**src/rtl/ghost_collision_ctrl.sv**
```systemverilog
// Player/ghost collision detector and life/respawn sequencer.
// Detects same-tile and swap contacts on each movement step, then freezes, respawns or ends the game.
module ghost_collision_ctrl #(
  parameter int X_W           = 10,
  parameter int Y_W           = 9,
  parameter int INIT_LIVES    = 3,
  parameter int FREEZE_CYCLES = 50
) (
  input  logic             clk,
  input  logic             reset,
  input  logic             step,
  input  logic [X_W-1:0]   player_x,
  input  logic [Y_W-1:0]   player_y,
  input  logic [4*X_W-1:0] ghost_x,
  input  logic [4*Y_W-1:0] ghost_y,
  output logic [2:0]       lives,
  output logic             hit,
  output logic [1:0]       hit_ghost,
  output logic             freeze,
  output logic             actor_reset_n,
  output logic             game_over
);

  localparam int CNT_W = (FREEZE_CYCLES > 1) ? $clog2(FREEZE_CYCLES) : 1;
  localparam logic [CNT_W-1:0] FRZ_LOAD = CNT_W'(FREEZE_CYCLES - 1);
  localparam logic [2:0] LIVES_RST = 3'(INIT_LIVES);

  typedef enum logic [1:0] {
    PLAY    = 2'd0,
    FREEZE  = 2'd1,
    RESPAWN = 2'd2,
    OVER    = 2'd3
  } state_t;

  state_t           state;
  logic [CNT_W-1:0] frz_cnt;
  logic             prev_valid;
  logic [X_W-1:0]   prev_px;
  logic [Y_W-1:0]   prev_py;
  logic [4*X_W-1:0] prev_gx;
  logic [4*Y_W-1:0] prev_gy;
  logic [3:0]       coll_p0;

  function automatic logic [1:0] first_hit(input logic [3:0] v);
    logic [1:0] idx;
    idx = 2'd0;
    for (int i = 3; i >= 0; i--) begin
      if (v[i]) idx = 2'(i);
    end
    return idx;
  endfunction

  function automatic logic [2:0] sat_dec(input logic [2:0] v);
    return (v == 3'd0) ? 3'd0 : v - 3'd1;
  endfunction

  // Stage p0: per-ghost contact, either sharing a tile or having swapped tiles since the last step
  always_comb begin
    coll_p0 = 4'b0000;
    for (int i = 0; i < 4; i++) begin
      coll_p0[i] =
        ((ghost_x[i*X_W +: X_W] == player_x) && (ghost_y[i*Y_W +: Y_W] == player_y)) ||
        (prev_valid &&
         (ghost_x[i*X_W +: X_W] == prev_px) && (ghost_y[i*Y_W +: Y_W] == prev_py) &&
         (player_x == prev_gx[i*X_W +: X_W]) && (player_y == prev_gy[i*Y_W +: Y_W]));
    end
  end

  // Stage p1: registered control and outputs
  always_ff @(posedge clk or negedge reset) begin
    if (!reset) begin
      state         <= PLAY;
      frz_cnt       <= '0;
      lives         <= LIVES_RST;
      hit           <= 1'b0;
      hit_ghost     <= 2'd0;
      freeze        <= 1'b0;
      actor_reset_n <= 1'b1;
      game_over     <= 1'b0;
      prev_valid    <= 1'b0;
      prev_px       <= '0;
      prev_py       <= '0;
      prev_gx       <= '0;
      prev_gy       <= '0;
    end else begin
      hit <= 1'b0;
      unique case (state)
        PLAY: begin
          if (step) begin
            prev_valid <= 1'b1;
            prev_px    <= player_x;
            prev_py    <= player_y;
            prev_gx    <= ghost_x;
            prev_gy    <= ghost_y;
            if (|coll_p0) begin
              hit       <= 1'b1;
              hit_ghost <= first_hit(coll_p0);
              lives     <= sat_dec(lives);
              freeze    <= 1'b1;
              // The last life ends the game without a respawn pulse
              if (lives <= 3'd1) begin
                state     <= OVER;
                game_over <= 1'b1;
              end else begin
                state   <= FREEZE;
                frz_cnt <= FRZ_LOAD;
              end
            end
          end
        end
        FREEZE: begin
          if (frz_cnt == '0) begin
            state         <= RESPAWN;
            actor_reset_n <= 1'b0;
          end else begin
            frz_cnt <= frz_cnt - 1'b1;
          end
        end
        RESPAWN: begin
          state         <= PLAY;
          actor_reset_n <= 1'b1;
          freeze        <= 1'b0;
          prev_valid    <= 1'b0;
        end
        OVER: begin
          freeze    <= 1'b1;
          game_over <= 1'b1;
        end
        default: state <= PLAY;
      endcase
    end
  end

endmodule

```
**config.mk**
```make
export PLATFORM = asap7
export DESIGN_NAME = ghost_collision_ctrl
export DESIGN_NICKNAME = d
export VERILOG_FILES = /design/src/rtl/ghost_collision_ctrl.sv
export SDC_FILE = /design/constraint.sdc
export NUM_CORES = 1
export LEC_CHECK = 0
export BUFFER_PORTS_ARGS = -buffer_cell BUFx4_ASAP7_75t_R
export CORE_ASPECT_RATIO = 0.7
export CORE_MARGIN = 1
export CORE_UTILIZATION = 35
export CORNER = BC
export DETAILED_ROUTE_END_ITERATION = 10
export HOLD_SLACK_MARGIN = 10.0
export PLACE_DENSITY = 0.6
export SETUP_SLACK_MARGIN = 50.0
export SLEW_MARGIN = 20
export SYNTH_ARGS = -nofsm -noshare
export SYNTH_HDL_FRONTEND = slang
export SYNTH_SLANG_ARGS = --single-unit
```
**constraint.sdc**
```tcl
# times in ps, capacitances in fF
create_clock -name clk -period 345 [get_ports clk]
set_input_delay 34.5 -clock clk [delete_from_list [all_inputs] [get_ports clk]]
set_output_delay 34.5 -clock clk [all_outputs]
set_load 5 [all_outputs]
```
==> results of run 1 <==
==> sequential cells by signal (all words and copies together) (netlist names) <==
signal	count
actor_reset_n	1
prev_valid	1
state	2
freeze	1
hit_ghost	2
lives	3
prev_px	10
prev_gy	36
game_over	1
prev_gx	40
frz_cnt	6
hit	1
prev_py	9
==> worst max-delay path: cells and delay by family, from the launching register on <==
kind            cells  cell delay [ps]
flops               1               72
compound gates      3               78
simple gates        5              122
==> placed cells by master, fill, tap and decap left out, types with 2 or more instances in the layout <==
| master | netlist | layout |
|---|---|---|
| XNOR2x2 | 71 | 71 |
| INVx4 | 0 | 3 |
| BUFx8 | 0 | 3 |
| OR5x1 | 26 | 26 |
| AND5x1 | 4 | 4 |
| NAND3x1 | 2 | 2 |
| BUFx12 | 0 | 3 |
| BUFx16f | 0 | 16 |
| INVx3 | 0 | 4 |
| XOR2x2 | 74 | 74 |
| AO221x1 | 13 | 13 |
| DFFASRHQNx1 | 113 | 113 |
| NAND2x1 | 8 | 8 |
| NOR2x1 | 118 | 118 |
| BUFx4 | 0 | 106 |
| XNOR2x1 | 6 | 6 |
| BUFx3 | 16 | 21 |
| TIEHIx1 | 1 | 113 |
| OA21x2 | 9 | 9 |
| OR3x1 | 11 | 11 |
| AND2x2 | 12 | 12 |
| AO21x2 | 3 | 3 |
| OR4x1 | 36 | 36 |
| AO22x1 | 14 | 14 |
| BUFx2 | 30 | 176 |
| INVx1 | 26 | 26 |
| AND3x1 | 5 | 4 |
| AO21x1 | 121 | 121 |
| XOR2x1 | 2 | 2 |
| OAI22x1 | 29 | 29 |
| BUFx6f | 10 | 17 |
| OAI21x1 | 2 | 2 |
==> metal layers <==
metal	routed length [um]	track usage
M3	1499	0.1758
M4	445	0.03568
M5	99	0.02835
M2	1429	0.2708
M6	0	0
M7	0	0
==> stage by stage <==
step                worst slack, ps  instance area (um^2)  cells  power, mW
floorplan                     79.53                 120.6    883     0.7616
global placement              49.09                 129.7   1044     0.8539
detailed placement            48.32                 129.7   1044     0.8536
CTS                           50.77                 149.9   1252      1.710
global route                  50.22                 153.1   1282      1.776
finish                        52.39                 153.1   1282      1.733
==> cells by family (layout without fill, tap and decap cells) <==
logic type | Yosys count | count (layout) | synth area share
compound gates | 192 | 192 | 0.1739
xor+xnor | 153 | 153 | 0.2131
buf+inv | 88 | 375 | 0.05947
flops | 113 | 113 | 0.3702
other cells | 1 | 113 | 0.0003780
simple gates | 224 | 224 | 0.1831
==> worst paths after layout <==
| path | from | cells past startpoint | to |
|---|---|---|---|
| max | prev_py[5]$_DFFE_PN0P_ | 8 | frz_cnt[4]$_DFFE_PN0P_ |
| min | player_y[2] | 2 | prev_py[2]$_DFFE_PN0P_ |
| max reg2reg | prev_py[5]$_DFFE_PN0P_ | 8 | frz_cnt[4]$_DFFE_PN0P_ |
| min reg2reg | actor_reset_n$_DFFE_PN1P_ | 1 | actor_reset_n$_DFFE_PN1P_ |
| max in group asynchronous | reset | 4 | prev_gy[17]$_DFFE_PN0P_ |
| min in group asynchronous | reset | 3 | prev_gx[7]$_DFFE_PN0P_ |
==> what timing repair did <==
action | in CTS | in global routing
setup endpoints to repair | 4 | 6
setup buffers | 8 | 25
hold buffers | 168 | 5
resized for setup | 0 | 0
endpoints found under the hold margin | 146 | 5
==> power groups by stage <==
| stage | registers (mW) | clock network, mW | logic [mW] |
|---|---|---|---|
| after floorplan | 0.453 | 0 | 0.309 |
| after global placement | 0.485 | 0 | 0.369 |
| after detailed placement | 0.484 | 0 | 0.369 |
| after CTS | 0.476 | 0.813 | 0.421 |
| after global routing | 0.463 | 0.836 | 0.478 |
| final | 0.461 | 0.809 | 0.463 |
==> layout make-up <==
type / instances / area [um^2]
Clock buffer: 25 / 6.576
Clock inverter: 7 / 0.5540
Fill cell: 1672 / 174.3
Inverter: 26 / 1.137
Multi-Input combinational cell: 569 / 66.08
Sequential cell: 113 / 42.84
Tap cell: 112 / 3.266
Tie cell: 113 / 4.943
Timing Repair Buffer: 317 / 27.75
==> run_results.csv, run 1 <==
group,metric,value,unit
outcome,status,"complete, no violations",
finish,antenna_cells,0,
place,port_buffers,106,
synthesis,syn_area,115.7,um^2
setup_path,path_cells,"AO22x1, OR4x1, OR4x1, OR4x1, NAND2x1, OR4x2, AO21x2, OA211x2",
timing,fin_crit_sh,0.8481,
setup_path,crit_required,388,ps
synthesis,ys_seq_area_frac,0.3702,
finish,area_growth,32.33,%
route,wirelength,3.475,mm
timing,final_hold_viol_count,0,
synthesis,netlist_top_cells_count,"AO21x1, NOR2x1, DFFASRHQNx1",
die,ios,107,
pwr,p_leak,87.43,nW
clocking,cts_max_path_buffers,2,
clocking,clock-sinks,113,
clocking,path_clk_slew,9,ps
synthesis,synth_cell_types,30,
setup_path,end_kind,"flop",
place,place.gp.congestion,0.5945,
timing,max_freq,3418,MHz
setup_path,critical_path_class,"reg2reg",
synthesis,yosys_warnings,1,
pwr,p_comb_frac,0.267,
pwr,seq_power_share,0.266,
synthesis,synthFlopType,"DFFASRHQNx1",
synthesis,synthCells,771,
clocking,cts_max_level,4,
hold_path,hp-class,"in2reg",
setup_path,crit_fanout,11,
die,die_w,23.73,um
timing,worst-slew-pin-transition,187.2,ps
die,num_rows,56,
setup_path,slowest_delay,72,ps
pwr,p_sw_frac,0.2866,
timing,fin_worst_hold_slack,13.01,ps
route,via_per_inst,7.488,
setup_path,cp-start-kind,"flop",
setup_path,cp_slowest_cell,"DFFASRHQNx1",
finish,final_nets,1255,
global_routing,grt_pass1_vias,8325,
route,num_vias,9600,
setup_path,crit_top_cell,"OR4x1",
pwr,switchingPower,0.4967,mW
synthesis,yosys.area.top_type_share,0.3702,
finish,drive_gt1_frac,0.4453,
route,firstDrtPassIters,5,
pwr,vdd_drop_max,5687,uV
route,drc,0,
finish,post-route-util,0.4677,
route,drt_iter0_drc,223,
clocking,numCtsBuffers,17,
die,dieArea,408.5,um^2
clocking,root_buffer,"BUFx8",
timing,fin_tns_setup,0,ps
timing,fin_crit,292.6,ps
global_routing,grt_overflow_total,0,
synthesis,synth_top_area_cell,"DFFASRHQNx1",
route,wl_per_cell,2.711,um
pwr,pwr-share-clk,0.467,
setup_path,rrSetupSlack,52,ps
synthesis,ys_ff_latch,113,
die,initial_utilization,0.3534,
die,fp.coreArea,327.4,um^2
route,antenna_left,0,
synthesis,syn_area_per_cell,0.1501,um^2
place,hpwlAfterDp,2.435,mm
synthesis,synth_async_sr_flop_share,1.000,
clocking,cts_tree,"built",
timing,fin_skew,7.689,ps
pwr,p_int,1.236,mW
timing,slew_violations,0,
clocking,clkLatencyLatePin,63,ps
run,drv_cap,0,
setup_path,arrival,336,ps
die,die_h,17.21,um
global_routing,grt_usage,0.1030,
synthesis,synth_most_common_cell,"AO21x1",
global_routing,grt_max_degree,77,
timing,max_slew_margin,0.4150,
timing,setup_violations,0,
global_routing,grt_pass1_wl,5.042,mm
synthesis,synthTopCellsByArea,"DFFASRHQNx1, XOR2x2, XNOR2x2",
pwr,p_per_area,11320,nW/um^2
timing,grt_setup_unrepaired,"no",
(Power assumes the default switching activity.)
==> inputs of run 2 (changes only) <==
--- a/config.mk
+++ b/config.mk
@@ -5,6 +5,7 @@
 export SDC_FILE = /design/constraint.sdc
 export NUM_CORES = 1
 export LEC_CHECK = 0
+export ABC_AREA = 1
 export BUFFER_PORTS_ARGS = -buffer_cell BUFx4_ASAP7_75t_R
 export CORE_ASPECT_RATIO = 0.7
 export CORE_MARGIN = 1
==> constraint.sdc (replaced) <==
# times in ps, capacitances in fF
create_clock -name clk -period 279 [get_ports clk]
set_input_delay 27.9 -clock clk [delete_from_list [all_inputs] [get_ports clk]]
set_output_delay 27.9 -clock clk [all_outputs]
set_load 5 [all_outputs]
==> run 2 against run 1 <==
Non-clock buffer count grew 56. Register-to-register slack got worse by 28 ps. First-iteration DRC count is 12% lower. Core utilization fell by 2.2 points. Clock power up 24%. Fmax increased by 15%. Synthesized cell count up 62%. Global-route usage hardly changed. Routed wire length grew 32%. Worst setup slack lost 28 ps. Total power up 41%. Largest cell class unchanged. Largest power group unchanged.
==> run_results.csv, run 2 <==
group,metric,value,unit
outcome,status,"complete, no violations",
timing,fin_skew,5.360,ps
hold_path,hp-class,"in2reg",
timing,max_freq,3931,MHz
global_routing,grt_pass1_wl,6.618,mm
pwr,seq_power_share,0.239,
timing,final_hold_viol_count,0,
clocking,cts_max_level,4,
pwr,vdd_drop_max,6718,uV
clocking,path_clk_slew,10,ps
die,die_h,19.77,um
place,place_inst,1578,
timing,max_slew_margin,0.3337,
route,antenna_left,0,
finish,top_regs,"prev_gx (40), prev_gy (36), prev_px (10)",
timing,slew_violations,0,
place,port_buffers,106,
clocking,cts_tree,"built",
pwr,switchingPower,0.8037,mW
finish,final_nets,1761,
setup_path,slowest_delay,45,ps
timing,setup_violations,0,
finish,fin_cells,1836,
synthesis,synth-simple-area-share,0.3348,
global_routing,grt_pass1_vias,11158,
route,m2Wirelength,1.872,mm
setup_path,critical_path_class,"reg2reg",
finish,fin_area,198.1,um^2
route,drt_iter0_drc,196,
setup_path,cp_slowest_cell,"DFFASRHQNx1",
pwr,p_int,1.645,mW
finish,mostFrequentLayoutCell,"NOR2x1",
timing,grt_setup_unrepaired,"yes",
run,drv_cap,0,
setup_path,critPathTopFamily,"simple AND/OR/NAND/NOR gates",
synthesis,synth_top_area_cell,"DFFASRHQNx1",
route,wirelength,4.580,mm
synthesis,synthAdderAreaFrac,0,
clocking,numCtsBuffers,17,
die,num_rows,65,
route,num_vias,12399,
synthesis,synthFlopType,"DFFASRHQNx1",
synthesis,yosys.area.top_type_share,0.2714,
die,fp.coreArea,444.5,um^2
synthesis,synth_async_sr_flop_share,1.000,
clocking,clock-sinks,113,
synthesis,yosys_warnings,1,
synthesis,synthTopCellsByArea,"DFFASRHQNx1, NOR2x1, NAND2x1",
setup_path,crit_top_cell,"NOR2x1",
finish,antenna_cells,0,
route,drc,0,
clocking,clkLatencyLatePin,62,ps
synthesis,synth_compound_area_frac,0.1488,
synthesis,syn_area,157.8,um^2
global_routing,grt_max_degree,47,
setup_path,crit_required,323,ps
setup_path,crit_buf_inv,1,
timing,worst-slew-pin-transition,213.2,ps
route,via_per_inst,6.753,
clocking,root_buffer,"BUFx8",
synthesis,synth_comb_area_leader,"simple AND/OR/NAND/NOR gates",
die,ios,107,
synthesis,synth_xor_xnor_area_share,0.1542,
route,wl_per_cell,2.495,um
timing,fin_worst_hold_slack,12.09,ps
finish,largest_register_ffs,40,
pwr,pwr-share-clk,0.410,
finish,drive_gt1_frac,0.3628,
pwr,p_comb_frac,0.351,
setup_path,crit_fanout,7,
finish,num-fill-cells,2370,
synthesis,ys_ff_latch,113,
clocking,cts_max_path_buffers,2,
die,initial_utilization,0.3551,
pwr,p_sw_frac,0.3282,
setup_path,cp-start-kind,"flop",
timing,fin_crit_sh,0.9118,
place,place.gp.congestion,0.6070,
place,placed_area,172.6,um^2
synthesis,netlist_top_cells_count,"NOR2x1, NAND2x1, DFFASRHQNx1",
finish,regMostFlops,"prev_gx",
setup_path,arrival,298,ps
pwr,total_power,2.449,mW
finish,final_cell_mix,"NOR2x1, BUFx2, NAND2x1",
synthesis,syn_area_per_cell,0.1267,um^2
global_routing,grt_overflow_total,0,
timing,fin_crit,254.4,ps
synthesis,synth_cell_types,36,
pwr,p_per_area,12360,nW/um^2
timing,fin_tns_setup,0,ps
global_routing,grt_usage,0.1025,
die,dieArea,541.3,um^2
synthesis,synth_most_common_cell,"NOR2x1",
pwr,p_leak,117.8,nW
die,die_w,27.38,um
setup_path,path_cells,"BUFx6f, XNOR2x2, NOR2x1, NAND2x1, NOR2x1, NAND2x1, NOR2x1, AOI21x1, NAND2x2, OAI21x1, AOI21x1, NOR2x1, NOR2x1",
route,m3_length,2.105,mm
route,firstDrtPassIters,4,
synthesis,synthCells,1246,
setup_path,end_kind,"flop",
finish,area_growth,25.48,%
synthesis,ys_seq_area_frac,0.2714,
route,dr_wl_m4,479,um
place,hpwlAfterDp,3.350,mm
[run 2: power by group through the flow]
stage / registers, mW / logic [mW] / clock network [mW]
floorplan: 0.582 / 0.629 / 0
global placement: 0.600 / 0.746 / 0
detailed placement: 0.600 / 0.748 / 0
CTS: 0.587 / 0.842 / 1.01
global route: 0.589 / 0.891 / 1.03
finish: 0.586 / 0.859 / 1.00
[run 2: area by class of cell]
| class | count | area [um^2] | share of cell area |
|---|---|---|---|
| clock buffer | 26 | 6.794 | 0.03430 |
| clock inverter | 3 | 0.2333 | 0.001178 |
| inverter | 104 | 4.636 | 0.02341 |
| multi-input combinational | 941 | 101.2 | 0.5109 |
| sequential | 113 | 42.84 | 0.2163 |
| tap | 163 | 4.753 | 0.02400 |
| tie | 113 | 4.943 | 0.02495 |
| timing repair buffer | 373 | 32.67 | 0.1650 |
[run 2: worst min-delay path, cell delays in order]
cell and delay (ps):
BUFx2 10, BUFx4 24, AO21x1 20
[run 2: final timing paths]
path                                        start  slack, ps                      to  depth (start not counted)
max reg2reg                prev_py[2]$_DFFE_PN0P_         25  frz_cnt[0]$_DFFE_PN0P_                         13
min                                   player_x[7]         12  prev_px[7]$_DFFE_PN0P_                          3
min reg2reg                  lives[2]$_DFFE_PN0P_         41    lives[2]$_DFFE_PN0P_                          1
max                        prev_py[2]$_DFFE_PN0P_         25  frz_cnt[0]$_DFFE_PN0P_                         13
min in group asynchronous                   reset         23    lives[1]$_DFFE_PN1P_                          5
max in group asynchronous                   reset        163    lives[0]$_DFFE_PN1P_                          5
[run 2: what timing repair did]
action,in CTS,in global routing
setup buffers,28,16
setup endpoints to repair,15,16
hold buffers,185,0
hold endpoints to repair,149,0
cloned,0,0
pin swaps,21,13
gates resized for setup,11,6
[run 2: per-stage QoR]
stage	setup slack (ps)	utilization
CTS	29.12	0.4417
finish	24.61	0.4456
floorplan	47.01	-
detailed placement	4.695	0.3884
global placement	5.685	0.3884
global route	18.27	0.4456
[run 2: layer usage]
layer,global-route usage,vias up,part of all wire
M7,0,-,0
M6,0,0,0
M1,-,4566,-
M3,0.1967,746,0.46
M4,0.02776,105,0.10
M5,0.01985,0,0.027
M2,0.2552,6982,0.41
[run 2: kinds of logic (layout without fill, tap and decap cells)]
group	Yosys count	in the layout
and+or+nand+nor	574	574
AOI/OAI and AO/OA	217	217
buffers and inverters	191	506
xor gates and xnor gates	150	150
DFF	113	113
other	1	113
==> inputs of run 3 (changes only) <==
--- a/config.mk
+++ b/config.mk
@@ -14,7 +14,7 @@
 export DETAILED_ROUTE_END_ITERATION = 10
 export HOLD_SLACK_MARGIN = 10.0
 export PLACE_DENSITY = 0.6
-export SETUP_SLACK_MARGIN = 50.0
+export SETUP_SLACK_MARGIN = 5.0
 export SLEW_MARGIN = 20
 export SYNTH_ARGS = -nofsm -noshare
 export SYNTH_HDL_FRONTEND = slang
==> run 3 against run 2 <==
Register-to-register slack worse by 10 ps. Highest routed layer unchanged. Critical path type unchanged. Via count is 0.47% lower. Clock power about the same. Sequential share of layout area grew 0.55 points. Non-clock buffer count decreased by 48. Global-route usage grew 0.10 points. Cell count shrank 2.5%. Count of clock-buffer cells in the layout increased by 2.
==> run_results.csv, run 3 (synthesis gave the netlist of run 2 again) <==
group,metric,value,unit
outcome,status,"complete, no violations",
clocking,clock-sinks,113,
finish,final_cell_mix,"NOR2x1, NAND2x1, BUFx2",
global_routing,grt_usage,0.1036,
pwr,p_sw_frac,0.3312,
route,drt_iter0_drc,202,
global_routing,grt_pass1_wl,6.672,mm
route,dr_wl_m4,456,um
finish,final_nets,1713,
timing,max_freq,3782,MHz
die,die_w,27.38,um
pwr,pwr-share-clk,0.412,
route,antenna_left,0,
die,num_rows,65,
timing,fin_crit,264.4,ps
clocking,numCtsBuffers,17,
pwr,p_int,1.604,mW
setup_path,arrival,308,ps
die,ios,107,
finish,top_regs,"prev_gx (40), prev_gy (36), prev_px (10)",
clocking,clkLatencyLatePin,63,ps
clocking,cts_tree,"built",
finish,largest_register_ffs,40,
finish,num-fill-cells,2325,
timing,max_slew_margin,0.5171,
clocking,cts_resized,0,
route,via_per_inst,6.894,
place,place.gp.congestion,0.6177,
pwr,p_per_area,12410,nW/um^2
timing,worst-slew-pin-transition,154.5,ps
place,hpwlAfterDp,3.380,mm
setup_path,critical_path_class,"reg2reg",
route,num_vias,12341,
route,m2Wirelength,1.975,mm
setup_path,cp-start-kind,"flop",
route,drc,0,
hold_path,hp-class,"in2async",
route,wl_per_cell,2.580,um
finish,antenna_cells,0,
die,fp.coreArea,444.5,um^2
clocking,cts_max_path_buffers,2,
place,dpl_worst_slack,20.80,ps
timing,final_hold_viol_count,0,
route,m3_length,2.087,mm
timing,slew_violations,0,
setup_path,crit_required,322,ps
clocking,root_buffer,"BUFx8",
route,firstDrtPassIters,5,
pwr,p_comb_frac,0.342,
place,port_buffers,106,
setup_path,end_kind,"flop",
route,wirelength,4.619,mm
die,initial_utilization,0.3551,
global_routing,grt_pass1_vias,10899,
timing,fin_skew,6.568,ps
finish,mostFrequentLayoutCell,"NOR2x1",
run,drv_cap,0,
pwr,switchingPower,0.7943,mW
pwr,seq_power_share,0.246,
finish,regMostFlops,"prev_gx",
timing,grt_setup_unrepaired,"no",
die,die_h,19.77,um
timing,fin_tns_setup,0,ps
clocking,path_clk_slew,10,ps
global_routing,grt_overflow_total,0,
timing,setup_violations,0,
pwr,p_leak,113.2,nW
timing,setup_slack,14.61,ps
setup_path,crit_fanout,11,
finish,drive_gt1_frac,0.3387,
pwr,vdd_drop_max,7131,uV
finish,area_growth,22.39,%
clocking,cts_max_level,4,
die,dieArea,541.3,um^2
timing,fin_crit_sh,0.9476,
global_routing,grt_max_degree,48,
-- run 3: changes by cell type in the layout (fill, tap and decap cells not counted), moves of 3 or more --
cell / previous run / this run
INVx1: 98 / 101
BUFx3: 60 / 34
BUFx2: 187 / 181
INVx2: 6 / 3
BUFx6f: 19 / 9
NAND2x2: 10 / 5
NAND2x1: 176 / 181
-- run 3: worst max-delay path, cell delays in order (launching register included) --
cell         delay (ps)
DFFASRHQNx1          38
BUFx3                26
XNOR2x2              33
NOR2x1               10
NAND2x1               8
NOR2x1                9
NAND2x1               8
NOR2x1                9
AOI21x1              13
NAND2x2              16
OAI21x1              15
AOI21x1              28
NOR2x1               14
NOR2x1                8
-- run 3: through the flow --
step           hold slack [ps]  cell area, um^2    util  std cells  power (mW)
2_1_floorplan            2.108            162.7       -       1358       1.210
3_3_place_gp             38.69            173.5  0.3903       1584       1.355
4_1_cts                  10.06            193.2  0.4346       1790       2.404
3_5_place_dp             39.16            173.5  0.3903       1584       1.356
6_report                 12.55            193.2  0.4346       1790       2.398
5_1_grt                  10.38            193.2  0.4346       1790       2.464
-- run 3: layer usage --
layer | track usage | part of all wire | vias to the layer above
M1 | - | - | 4477
M3 | 0.1970 | 0.45 | 823
M6 | 0 | 0 | 0
M7 | 0 | 0 | -
M5 | 0.01722 | 0.022 | 0
M2 | 0.2650 | 0.43 | 6931
M4 | 0.02481 | 0.099 | 110
-- run 3: area by class of cell --
type,count,area (um^2),share of cell area
inverter,104,4.593,0.02377
multi-input combinational,941,100.8,0.5217
tap,163,4.753,0.02460
timing repair buffer,325,28.30,0.1465
clock buffer,28,6.736,0.03487
sequential,113,42.84,0.2217
clock inverter,3,0.2333,0.001208
tie,113,4.943,0.02558
-- run 3: power by group through the flow --
stage | sequential [mW] | clock (mW) | combinational [mW]
detailed placement | 0.596 | 0 | 0.760
floorplan | 0.582 | 0 | 0.628
global route | 0.591 | 1.02 | 0.852
global placement | 0.596 | 0 | 0.759
CTS | 0.588 | 0.997 | 0.819
finish | 0.589 | 0.988 | 0.821
-- run 3: final timing paths --
path	depth (start not counted)	start	slack, ps	to
min in group clk	4	ghost_x[14]	13	prev_gx[14]$_DFFE_PN0P_
max in group asynchronous	4	reset	178	prev_valid$_DFFE_PN0P_
min	3	reset	13	prev_gy[25]$_DFFE_PN0P_
min reg2reg	1	hit_ghost[1]$_DFFE_PN0P_	40	hit_ghost[1]$_DFFE_PN0P_
max reg2reg	13	prev_py[6]$_DFFE_PN0P_	15	frz_cnt[0]$_DFFE_PN0P_
max	13	prev_py[6]$_DFFE_PN0P_	15	frz_cnt[0]$_DFFE_PN0P_
-- run 3: what timing repair did --
action,CTS,global route
endpoints found under the hold margin,159,0
hold buffers,175,0
setup buffers,0,0
setup endpoints to repair,0,0
